$ cat src/rtl/motor_shutdown_seq.sv
// Motor shutdown sequencer: on a watchdog shutdown it ramps the PWM duty down, brakes and latches the fault.
// Build option MOTOR_SHUTDOWN_SOFT_RAMP_EN selects stepped ramps; otherwise the ramps are single-cycle jumps.
module motor_shutdown_seq #(
  parameter int RAMP_STEP   = 16,
  parameter int RAMP_DIV    = 4,
  parameter int REARM_QUIET = 250
) (
  input  logic       clk_1khz,
  input  logic       rst,
  input  logic       shtdwn_in,
  input  logic [7:0] duty_cmd,
  input  logic       restart_req,
  output logic [7:0] duty_out,
  output logic       motor_en,
  output logic       brake,
  output logic       fault_latched,
  output logic [3:0] fault_cnt,
  output logic       restart_nack,
  output logic [1:0] state
);

`ifdef MOTOR_SHUTDOWN_SOFT_RAMP_EN
  localparam bit SOFT_RAMP = 1'b1;
`else
  localparam bit SOFT_RAMP = 1'b0;
`endif

  localparam int DIV_W   = (RAMP_DIV > 1) ? $clog2(RAMP_DIV) : 1;
  localparam int QUIET_W = $clog2(REARM_QUIET + 1);
  localparam logic [DIV_W-1:0]   DIV_LAST  = DIV_W'(RAMP_DIV - 1);
  localparam logic [QUIET_W-1:0] QUIET_MAX = QUIET_W'(REARM_QUIET);
  localparam logic [8:0]         STEP9     = 9'(RAMP_STEP);

  typedef enum logic [1:0] {
    ST_RUN   = 2'd0,
    ST_RAMP  = 2'd1,
    ST_HALT  = 2'd2,
    ST_REARM = 2'd3
  } state_e;

  state_e             state_q, state_d;
  logic [7:0]         duty_q, duty_d;
  logic               motor_en_q, motor_en_d;
  logic               brake_q, brake_d;
  logic               fault_q, fault_d;
  logic [3:0]         cnt_q, cnt_d;
  logic               nack_q, nack_d;
  logic [QUIET_W-1:0] quiet_q, quiet_d;
  logic [DIV_W-1:0]   div_q, div_d;
  logic               rr_q, rr_d;

  logic               restart_edge;
  logic               step_tick;
  logic [8:0]         up9;
  logic [7:0]         duty_up;
  logic [7:0]         duty_dn;
  logic [3:0]         cnt_inc;

  always_comb begin
    rr_d         = restart_req;
    restart_edge = restart_req & ~rr_q;
    step_tick    = (div_q == DIV_LAST);
    // 9-bit sum so a large step near 255 clamps to the command instead of wrapping
    up9          = {1'b0, duty_q} + STEP9;
    duty_up      = (up9 > {1'b0, duty_cmd}) ? duty_cmd : up9[7:0];
    duty_dn      = ({1'b0, duty_q} > STEP9) ? (duty_q - STEP9[7:0]) : 8'd0;
    cnt_inc      = (cnt_q == 4'hF) ? 4'hF : (cnt_q + 4'd1);

    state_d = state_q;
    duty_d  = duty_q;
    fault_d = fault_q;
    cnt_d   = cnt_q;
    nack_d  = 1'b0;
    quiet_d = '0;
    div_d   = step_tick ? '0 : (div_q + DIV_W'(1));

    case (state_q)
      ST_RUN: begin
        duty_d = duty_cmd;
        if (shtdwn_in) begin
          state_d = ST_RAMP;
          fault_d = 1'b1;
          cnt_d   = cnt_inc;
          div_d   = '0;
          duty_d  = SOFT_RAMP ? duty_q : 8'd0;
        end
      end
      ST_RAMP: begin
        if (SOFT_RAMP) begin
          if (step_tick) begin
            duty_d = duty_dn;
            if (duty_dn == 8'd0) state_d = ST_HALT;
          end
        end else begin
          duty_d  = 8'd0;
          state_d = ST_HALT;
        end
      end
      ST_HALT: begin
        duty_d = 8'd0;
        if (shtdwn_in)               quiet_d = '0;
        else if (quiet_q == QUIET_MAX) quiet_d = quiet_q;
        else                         quiet_d = quiet_q + QUIET_W'(1);
        // A shutdown coinciding with the restart edge always wins
        if (restart_edge) begin
          if (!shtdwn_in && (quiet_q == QUIET_MAX)) begin
            state_d = ST_REARM;
            div_d   = '0;
          end else begin
            nack_d = 1'b1;
          end
        end
      end
      ST_REARM: begin
        if (shtdwn_in) begin
          state_d = ST_RAMP;
          cnt_d   = cnt_inc;
          div_d   = '0;
          duty_d  = SOFT_RAMP ? duty_q : 8'd0;
        end else if (SOFT_RAMP) begin
          if (step_tick) begin
            duty_d = duty_up;
            if (duty_up == duty_cmd) begin
              state_d = ST_RUN;
              fault_d = 1'b0;
            end
          end
        end else begin
          duty_d  = duty_cmd;
          state_d = ST_RUN;
          fault_d = 1'b0;
        end
      end
      default: begin
        state_d = ST_HALT;
        duty_d  = 8'd0;
      end
    endcase

    // Enables follow the next state so they stay aligned with the registered state
    motor_en_d = (state_d != ST_HALT);
    brake_d    = (state_d == ST_HALT);
  end

  always_ff @(posedge clk_1khz or posedge rst) begin
    if (rst) begin
      state_q    <= ST_HALT;
      duty_q     <= 8'd0;
      motor_en_q <= 1'b0;
      brake_q    <= 1'b1;
      fault_q    <= 1'b0;
      cnt_q      <= 4'd0;
      nack_q     <= 1'b0;
      quiet_q    <= '0;
      div_q      <= '0;
      rr_q       <= 1'b0;
    end else begin
      state_q    <= state_d;
      duty_q     <= duty_d;
      motor_en_q <= motor_en_d;
      brake_q    <= brake_d;
      fault_q    <= fault_d;
      cnt_q      <= cnt_d;
      nack_q     <= nack_d;
      quiet_q    <= quiet_d;
      div_q      <= div_d;
      rr_q       <= rr_d;
    end
  end

  assign duty_out      = duty_q;
  assign motor_en      = motor_en_q;
  assign brake         = brake_q;
  assign fault_latched = fault_q;
  assign fault_cnt     = cnt_q;
  assign restart_nack  = nack_q;
  assign state         = state_q;

endmodule

$ cat config.mk
export PLATFORM = ihp-sg13g2
export DESIGN_NAME = motor_shutdown_seq
export DESIGN_NICKNAME = d
export VERILOG_FILES = /design/src/rtl/motor_shutdown_seq.sv
export SDC_FILE = /design/constraint.sdc
export NUM_CORES = 1
export LEC_CHECK = 0
export BUFFER_PORTS_ARGS = -buffer_cell sg13g2_buf_2
export CORE_AREA = 18 18 81 84
export CTS_BUF_LIST = sg13g2_buf_8
export CTS_CLUSTER_DIAMETER = 80
export DETAILED_ROUTE_END_ITERATION = 12
export DIE_AREA = 0 0 99 102
export PLACE_DENSITY = 0.79
export SLEW_MARGIN = 5
export SYNTH_ARGS = -nofsm -noshare
export SYNTH_HDL_FRONTEND = slang
export SYNTH_SLANG_ARGS = --single-unit
$ cat constraint.sdc
create_clock -name clk_1khz -period 1.6 [get_ports clk_1khz]
set_clock_uncertainty 0.05 [all_clocks]
set_input_delay 0.08 -clock clk_1khz [delete_from_list [all_inputs] [get_ports clk_1khz]]
set_output_delay 0.08 -clock clk_1khz [all_outputs]
set_load 0.05 [all_outputs]
==> flow_metrics.tcl, run 1 <==
set metrics [dict create \
    rsz0062_at_grt "false" \
    ys_seq_area_share_pct 65.9 \
    area_growth_pct 20.4 \
    grt_start_max_net_pins 9 \
    cpPeakStageDelay_ps 260 \
    swShare_pct 29.1 \
    grt_overflow 0 \
    fin_crit_ps 1030 \
    num_vias 775 \
    tns_ps 0 \
    antenna_left 0 \
    final_area_mm2 0.00242 \
    drtIter0Drc 56 \
    status "completed" \
    initial_core_util_pct 50.0 \
    io_buffers 29 \
    finalCritPeriodShare_pct 64.2 \
    ios 30 \
    syn-num-nets 109 \
    drc_errors 0 \
    globalplace.congestion 0.491 \
    path_cells "xor2_1, and3_1, mux2_1" \
    hold_buffers 1 \
    post-cts-setup-buffers 0 \
    post_cts_resize_count 0 \
    ys_types 25 \
    drt-vias-per-instance 5.74 \
    rrSetupSlack_ps 570 \
    place_area_mm2 0.00228 \
    nWellTaps 0 \
    drv_fanout 0 \
    coreArea_mm2 0.00401 \
    numCtsBuffers 5 \
    layout_commonest_cell "buf_2" \
    dpl.cell_count 128 \
    grt_util_all_layers_pct 4.91 \
    fin_cells 135 \
    clk_latency_ps 140 \
    wire_per_inst_um 23.4 \
    grt_pass1_wl_mm 5.13 \
    cap_violations 0 \
    p_int_mw 1.61 \
    post-place-ws_ps 592 \
    chipWidth_um 99 \
    antenna_found_initial 0 \
    final_cell_mix "buf_2 (29), dfrbpq_1 (27), and2_1 (10)" \
    synth.ff_latch_count 27 \
    p_per_area_mw_per_mm2 936 \
    p_seq_share_pct 54.7 \
    arrival_ps 1000 \
    clock.fmax_mhz 973 \
    min_to "duty_out[3]" \
    hp-class "input pin to register" \
    synthesis.area_mm2 0.00201 \
    root_buffer "buf_8" \
    num_rows 17 \
    wl_metal4_um 75 \
    holdPathStages 2 \
    synthCells 97 \
    cp.required_ps 1580 \
    crit_path_end_kind "register" \
    cp_slowest_cell "xor2_1" \
    synth-main-ff-cell "dfrbpq_1" \
    insertedDiodeCount 0 \
    relSlewSlack_pct 90.1 \
    cp_max_fo 7 \
    reg2reg_from "state[0]" \
    tightest_slew_ps 247 \
    postLayoutCoreUtil_pct 60.3 \
    clock_path_buffers 2 \
    wl_metal3_mm 1.19 \
    holdWs_ps 32.7 \
    leakage_nw 114 \
    setup_viol 0 \
    die_area_mm2 0.0101 \
    drive_gt1_share_pct 26.7 \
    power.total_mw 2.26 \
    wl_metal2_mm 1.88 \
    h-tree-depth 2 \
    grt_pass1_vias 816 \
    drtPass1Iterations 4 \
    nets 148 \
    die_h_um 102 \
    yosys_warnings 1 \
    cp-start-kind "register" \
    hold_start "duty_cmd[3]" \
    ir_drop_mv 4.03 \
    dpl.hpwl_mm 2.47 \
    criticalPathCategory "register to register" \
    clock_sinks 27 \
    pwr-share-comb_pct 28.5 \
    r2r_cells 3 \
    path_clk_slew_ps 30 \
    syn_avg_cell_area_um2 20.7 \
    p_clk_share_pct 16.8 \
    hold_viol_final 0 \
    slew_viol_final 0 \
    cts_tree "built" \
    rr_endpoint "fault_cnt[1]" \
    worst_slack_ps 572 \
    switchingPower_mw 0.657 \
    drt-total-wl_mm 3.15 \
]
==> cell type report <==
cell class,instances,area [um^2]
Fill cell,208,1590
Sequential cell,27,1320
Multi-Input combinational cell,61,624
Timing Repair Buffer,34,308
Clock buffer,5,118
Inverter,7,38.1
Clock inverter,1,5.44
==> synth_stat cells, types with 2 or more instances <==
cell type	instances	area share [%]
dfrbpq_1	27	66
and2_1	10	4.5
inv_1	7	1.9
nand2_1	7	2.5
nor2_1	6	2.2
o21ai_1	6	2.7
a21oi_1	5	2.3
xor2_1	4	2.9
mux2_1	3	2.7
nor3_1	3	1.4
nand2b_1	2	0.90
nand3_1	2	0.90
nand4_1	2	1.1
or3_1	2	1.3
==> routing by layer <==
metal	track usage, %	vias up	share of wire (%)
Metal2	13.6	325	60
Metal4	0	4	2.4
Metal5	0	-	0.32
Metal3	6.73	23	38
Metal1	-	423	-
==> logic make-up (layout without fill, tap and decap cells) <==
family | Yosys count | in the layout | share of synthesized area [%]
compound gates | 12 | 12 | 5.61
flops | 27 | 27 | 65.9
mux | 3 | 3 | 2.71
xor+xnor | 5 | 5 | 3.62
buf+inv | 9 | 47 | 2.98
simple gates | 41 | 41 | 19.2
==> power by group through the flow <==
stage | Combinational, mW | Clock, mW | Sequential (mW)
4_1_cts | 0.655 | 0.386 | 1.24
3_3_place_gp | 0.642 | 0 | 1.24
6_report | 0.645 | 0.380 | 1.24
2_1_floorplan | 0.252 | 0 | 1.45
3_5_place_dp | 0.652 | 0 | 1.24
5_1_grt | 0.698 | 0.416 | 1.26
==> sequential cells by signal, summed over array words and instances, names as in the netlist, 2 cells and up <==
| name | flops |
|---|---|
| quiet_q | 8 |
| state | 2 |
| duty_out | 8 |
| fault_cnt | 4 |
==> worst max path at each step <==
stage / start / end / slack [ps] / cells after the start
2_1_floorplan: state[0] / fault_cnt[2] / 490 / 3
3_5_place_dp: state[0] / fault_cnt[1] / 590 / 3
4_1_cts: state[0] / fault_cnt[1] / 570 / 3
5_1_grt: state[0] / fault_cnt[1] / 470 / 3
6_report: state[0] / fault_cnt[1] / 570 / 3
3_3_place_gp: state[0] / fault_cnt[2] / 630 / 3
==> worst max-delay path, delay by kind of cell (launching register included) <==
| kind | cells | cell delay [ps] |
|---|---|---|
| xor gates and xnor gates | 1 | 260 |
| DFF | 1 | 220 |
| muxes | 1 | 170 |
| and+or+nand+nor | 1 | 220 |
Power figures use the tool's default switching activity.
==> inputs of run 2 (changes only) <==
--- a/config.mk
+++ b/config.mk
@@ -5,13 +5,13 @@
 export SDC_FILE = /design/constraint.sdc
 export NUM_CORES = 1
 export LEC_CHECK = 0
+export ABC_AREA = 1
 export BUFFER_PORTS_ARGS = -buffer_cell sg13g2_buf_2
-export CORE_AREA = 18 18 81 84
+export CORE_UTILIZATION = 48
 export CTS_BUF_LIST = sg13g2_buf_8
 export CTS_CLUSTER_DIAMETER = 80
 export DETAILED_ROUTE_END_ITERATION = 12
-export DIE_AREA = 0 0 99 102
-export PLACE_DENSITY = 0.79
+export PLACE_DENSITY = 0.78
 export SLEW_MARGIN = 5
 export SYNTH_ARGS = -nofsm -noshare
 export SYNTH_HDL_FRONTEND = slang
==> constraint.sdc (replaced) <==
create_clock -name clk_1khz -period 0.8 [get_ports clk_1khz]
set_clock_uncertainty 0.05 [all_clocks]
set_input_delay 0.04 -clock clk_1khz [delete_from_list [all_inputs] [get_ports clk_1khz]]
set_output_delay 0.04 -clock clk_1khz [all_outputs]
set_load 0.05 [all_outputs]
==> flow_metrics.tcl, run 2 <==
set metrics [dict create \
    status "complete, but fails checks" \
    violations "setup timing" \
    drc_errors 0 \
    hp-class "input pin to register" \
    synth_commonest_cells "dfrbpq_1 (27), inv_1 (15), nand2_1 (14)" \
    criticalPathCategory "register to register" \
    drive_gt1_share_pct 39.9 \
    ir_drop_mv 4.80 \
    cp_max_fo 3 \
    final_cell_mix "buf_2 (36), dfrbpq_1 (21), buf_1 (19)" \
    rrSetupSlack_ps -80 \
    p_clk_share_pct 27.9 \
    area_growth_pct 42.2 \
    ios 30 \
    ys_types 19 \
    clock.fmax_mhz 1140 \
    grt_pass1_vias 951 \
    crit_path_end_kind "register" \
    rr_endpoint "brake" \
    drtPass1Iterations 4 \
    syn-num-nets 123 \
    yosys.area_share.simple_pct 23.4 \
    finalCritPeriodShare_pct 110 \
    cp-start-kind "register" \
    insertedDiodeCount 0 \
    synth-main-ff-cell "dfrbpq_1" \
    power.total_mw 2.79 \
    rsz0062_at_grt "true" \
    layout_commonest_cell "buf_2" \
    drt-total-wl_mm 3.97 \
    p_int_mw 2.39 \
    initial_core_util_pct 51.7 \
    swShare_pct 14.3 \
    coreArea_mm2 0.00389 \
    synth_compound_area_share_pct 4.96 \
    fill_cells 153 \
    multi_input_comb_area_um2 679 \
    die_area_mm2 0.00995 \
    synth.ff_latch_count 27 \
    clk_latency_ps 140 \
    drt-vias-per-instance 5.38 \
    post-place-ws_ps -109 \
    grt_util_all_layers_pct 5.53 \
    h-tree-depth 2 \
    r2r_cells 6 \
    netlist.area_leader.share_pct 65.7 \
    cpPeakStageDelay_ps 190 \
    p_seq_share_pct 66.3 \
    grt_overflow 0 \
    p_per_area_mw_per_mm2 974 \
    cap_violations 0 \
    cp_top_family "simple AND/OR/NAND/NOR gates" \
    relSlewSlack_pct 93.5 \
    fin_crit_ps 879 \
    num_rows 16 \
    path_cells "buf_4, inv_4, nand2_2, nor3_2, nand3_1, nand2_1" \
    setup_viol 22 \
    cp_slowest_cell "dfrbpq_2" \
    synth_comb_area_leader "simple AND/OR/NAND/NOR gates" \
    leakage_nw 88.9 \
    hold_viol_final 0 \
    synth_top_cell_by_area "dfrbpq_1" \
    die_h_um 99.7 \
    clock_sinks 27 \
    wire_per_inst_um 21.7 \
    grt_start_max_net_pins 9 \
    pwr-share-comb_pct 5.8 \
    numCtsBuffers 5 \
    root_buffer "buf_8" \
    synth_xor_area_share_pct 1.44 \
    hold_start "duty_cmd[1]" \
    cp.required_ps 770 \
    syn_avg_cell_area_um2 18.1 \
    holdPathStages 2 \
    cts_tree "built" \
    seq_area_mm2 0.00133 \
    synthCells 111 \
    antenna_found_initial 0 \
    drv_fanout 0 \
    arrival_ps 840 \
    dpl.hpwl_mm 2.68 \
    slew_viol_final 0 \
    cp_num_buf_inv 2 \
    worst_slack_ps -78.9 \
    clock_path_buffers 2 \
    tightest_slew_ps 164 \
    tns_ps -733 \
    grt_pass1_wl_mm 5.66 \
    min_to "duty_out[1]" \
    num_vias 985 \
    synth_mux_area_share_pct 0 \
    yosys_warnings 1 \
    nWellTaps 0 \
    nets 194 \
    globalplace.congestion 0.471 \
    switchingPower_mw 0.397 \
    crit_start "state[1]" \
    chipWidth_um 99.7 \
    path_clk_slew_ps 30 \
    synthesis.area_mm2 0.00201 \
    synth_area_leaders "dfrbpq_1 (66%), nand2_1 (5.0%), nor2b_1 (4.5%), inv_1 (4.1%), nor2_1 (4.0%)" \
    synth_most_common_cell "dfrbpq_1" \
    reg2reg_from "state[1]" \
    io_buffers 29 \
    drtIter0Drc 35 \
    antenna_left 0 \
    ys_seq_area_share_pct 65.7 \
]
==> run 2: cell families (layout without fill, tap and decap cells) <==
| family | count (synthesis) | count (layout) |
|---|---|---|
| AO/OA/AOI/OAI | 11 | 11 |
| flip-flops | 27 | 27 |
| buffers and inverters | 16 | 88 |
| AND/OR/NAND/NOR | 55 | 55 |
| XOR/XNOR | 2 | 2 |
==> run 2: metrics by stage <==
stage | std cells | hold WS (ps) | utilization, % | instance area, um^2
2_1_floorplan | 111 | 22.2 | - | 2030
3_3_place_gp | 156 | 95.2 | 62.3 | 2420
3_5_place_dp | 156 | 98.5 | 62.3 | 2420
4_1_cts | 175 | 4.30 | 70.1 | 2730
5_1_grt | 183 | 7.57 | 73.6 | 2860
6_report | 183 | 16.4 | 73.6 | 2860
==> run 2: repair_timing <==
| item | in CTS | in global routing |
|---|---|---|
| endpoints found under the setup margin | 24 | 24 |
| setup buffers | 4 | 7 |
| hold endpoints to repair | 7 | 1 |
| gates resized for setup | 7 | 18 |
| pin swaps | 3 | 6 |
| hold buffers | 7 | 1 |
==> run 2: worst max-delay path by stage <==
stage	endpoint	cells after the start
3_3_place_gp	quiet_q[0]	7
6_report	brake	6
4_1_cts	brake	6
2_1_floorplan	fault_cnt[1]	4
3_5_place_dp	fault_cnt[2]	5
5_1_grt	brake	6
==> run 2: area by class of cell <==
class	instances	area share (%)
multi-input cells	68	23.7
repair buffers	64	21.3
inverters	16	3.68
flip-flops and latches	27	46.6
clock inverters	3	0.571
clock buffers	5	4.12
==> run 2: per-layer routing <==
layer   global-route usage, %  part of all wire (%)  vias to the layer above  wire length, um
Metal1                      -                     -                      511                -
Metal4                      0                   3.3                        0              129
Metal3                   7.61                    37                       21             1460
Metal2                   15.5                    60                      453             2380
Metal5                      0                     0                        -                0
==> run 2: power by group through the flow <==
stage / Clock (mW) / Sequential (mW) / Combinational (mW)
floorplan: 0 / 1.87 / 0.0514
global placement: 0 / 1.86 / 0.115
detailed placement: 0 / 1.86 / 0.119
CTS: 0.788 / 1.84 / 0.143
global route: 0.842 / 1.85 / 0.174
finish: 0.778 / 1.85 / 0.162
==> inputs of run 3 (changes only) <==
--- a/config.mk
+++ b/config.mk
@@ -12,6 +12,7 @@
 export CTS_CLUSTER_DIAMETER = 80
 export DETAILED_ROUTE_END_ITERATION = 12
 export PLACE_DENSITY = 0.78
+export RECOVER_POWER = 100
 export SLEW_MARGIN = 5
 export SYNTH_ARGS = -nofsm -noshare
 export SYNTH_HDL_FRONTEND = slang
==> flow_metrics.tcl, run 3 (synthesis gave the netlist of run 2 again) <==
set metrics [dict create \
    final_cell_mix "buf_1 (33), buf_2 (22), dfrbpq_1 (21)" \
    p_seq_share_pct 66.3 \
    setup_viol 22 \
    drv_fanout 0 \
    cp-start-kind "register" \
    cp.required_ps 770 \
    grt_start_max_net_pins 9 \
    drc_errors 0 \
    dpl.cell_count 156 \
    relSlewSlack_pct 91.2 \
    criticalPathCategory "register to register" \
    finalCritPeriodShare_pct 111 \
    hold_viol_final 0 \
    layout_commonest_cell "buf_1" \
    fin_cells 183 \
    seq_area_mm2 0.00133 \
    reg2reg_from "state[1]" \
    path_clk_slew_ps 30 \
    leakage_nw 88.5 \
    area_growth_pct 40.9 \
    numCtsBuffers 5 \
    rrSetupSlack_ps -90 \
    tightest_slew_ps 221 \
    violations "setup timing" \
    die_area_mm2 0.00995 \
    cap_violations 0 \
    crit_path_end_kind "register" \
    ios 30 \
    clock_path_buffers 2 \
    clock.fmax_mhz 1120 \
    root_buffer "buf_8" \
    insertedDiodeCount 0 \
    metal3_usage_pct 7.61 \
    ir_drop_mv 4.59 \
    cp-endpoint "brake" \
    antenna_found_initial 0 \
    num_rows 16 \
    globalplace.congestion 0.471 \
    drive_gt1_share_pct 32.2 \
    nets 194 \
    multi_input_comb_area_um2 679 \
    io_buffers 29 \
    pwr-share-comb_pct 5.7 \
    worst_slack_ps -91.2 \
    switchingPower_mw 0.398 \
    grt_overflow 0 \
    initial_core_util_pct 51.7 \
    drt-total-wl_mm 3.94 \
    crit_start "state[1]" \
    drtIter0Drc 39 \
    grt_pass1_wl_mm 5.66 \
    wire_per_inst_um 21.5 \
    p_clk_share_pct 28.0 \
    nWellTaps 0 \
    r2r_cells 6 \
    antenna_left 0 \
    fill_cells 157 \
    hp-class "input pin to register" \
    p_per_area_mw_per_mm2 982 \
    tns_ps -766 \
    clk_latency_ps 140 \
    swShare_pct 14.3 \
    num_vias 988 \
    slew_viol_final 0 \
    grt_use_metal4_pct 0 \
    grt_util_all_layers_pct 5.53 \
    clock_sinks 27 \
    h-tree-depth 2 \
    chipWidth_um 99.7 \
    coreArea_mm2 0.00389 \
    rsz0062_at_grt "true" \
    fin_crit_ps 891 \
    p_int_mw 2.39 \
    rr_endpoint "brake" \
    grt_util_metal2_pct 15.5 \
    gr-max-usage-layer "Metal2" \
    die_h_um 99.7 \
    cp_max_fo 3 \
    cts_tree "built" \
    arrival_ps 860 \
    grt_pass1_vias 951 \
    status "complete, but fails checks" \
    drtPass1Iterations 4 \
    dpl.hpwl_mm 2.68 \
    drt-vias-per-instance 5.40 \
]
[run 3: timing repair]
item / in CTS / in global routing
setup endpoints to repair: 24 / 24
setup buffers: 4 / 7
hold buffers: 7 / 1
resized for setup: 7 / 18
endpoints found under the hold margin: 7 / 1
pin swaps: 3 / 6
[run 3: power by group through the flow]
stage | combinational, mW | clock (mW) | sequential, mW
final | 0.159 | 0.780 | 1.85
after global routing | 0.171 | 0.842 | 1.85
after CTS | 0.143 | 0.788 | 1.84
after detailed placement | 0.119 | 0 | 1.86
after global placement | 0.115 | 0 | 1.86
after floorplan | 0.0514 | 0 | 1.87
[run 3: cell type report]
class | instances | area share [%]
clock buffer | 5 | 4.16
timing repair buffer | 64 | 20.6
sequential | 27 | 47.0
clock inverter | 3 | 0.576
multi-input combinational | 68 | 23.9
inverter | 16 | 3.71
[run 3: metrics by stage]
stage / power (mW) / area, um^2 / hold WS, ps / utilization, % / setup WS (ps)
2_1_floorplan: 1.93 / 2030 / 22.2 / - / -84.3
5_1_grt: 2.86 / 2840 / 7.57 / 72.9 / -179
6_report: 2.78 / 2840 / 16.8 / 72.9 / -91.2
3_3_place_gp: 1.97 / 2420 / 95.2 / 62.3 / -31.3
3_5_place_dp: 1.98 / 2420 / 98.5 / 62.3 / -109
4_1_cts: 2.78 / 2730 / 4.30 / 70.1 / -43.8
[run 3: how the worst min path moves through the flow]
| stage | start | to | cells past startpoint |
|---|---|---|---|
| global route | duty_cmd[1] | duty_out[1] | 2 |
| detailed placement | restart_req | rr_q | 1 |
| floorplan | restart_req | rr_q | 0 |
| finish | duty_cmd[1] | duty_out[1] | 2 |
| CTS | duty_cmd[6] | duty_out[6] | 2 |
| global placement | restart_req | rr_q | 1 |
[run 3: metal layers]
layer | vias to the layer above | wire length (um)
Metal1 | 511 | -
Metal2 | 460 | 2370
Metal3 | 17 | 1470
Metal4 | 0 | 95
Metal5 | - | 0
[run 3: critical path, cell delays in order (launching register included)]
cell      delay [ps]
dfrbpq_2         190
buf_4             80
inv_4             30
nand2_2           70
nor3_2           110
nand3_1          170
nand2_1           70
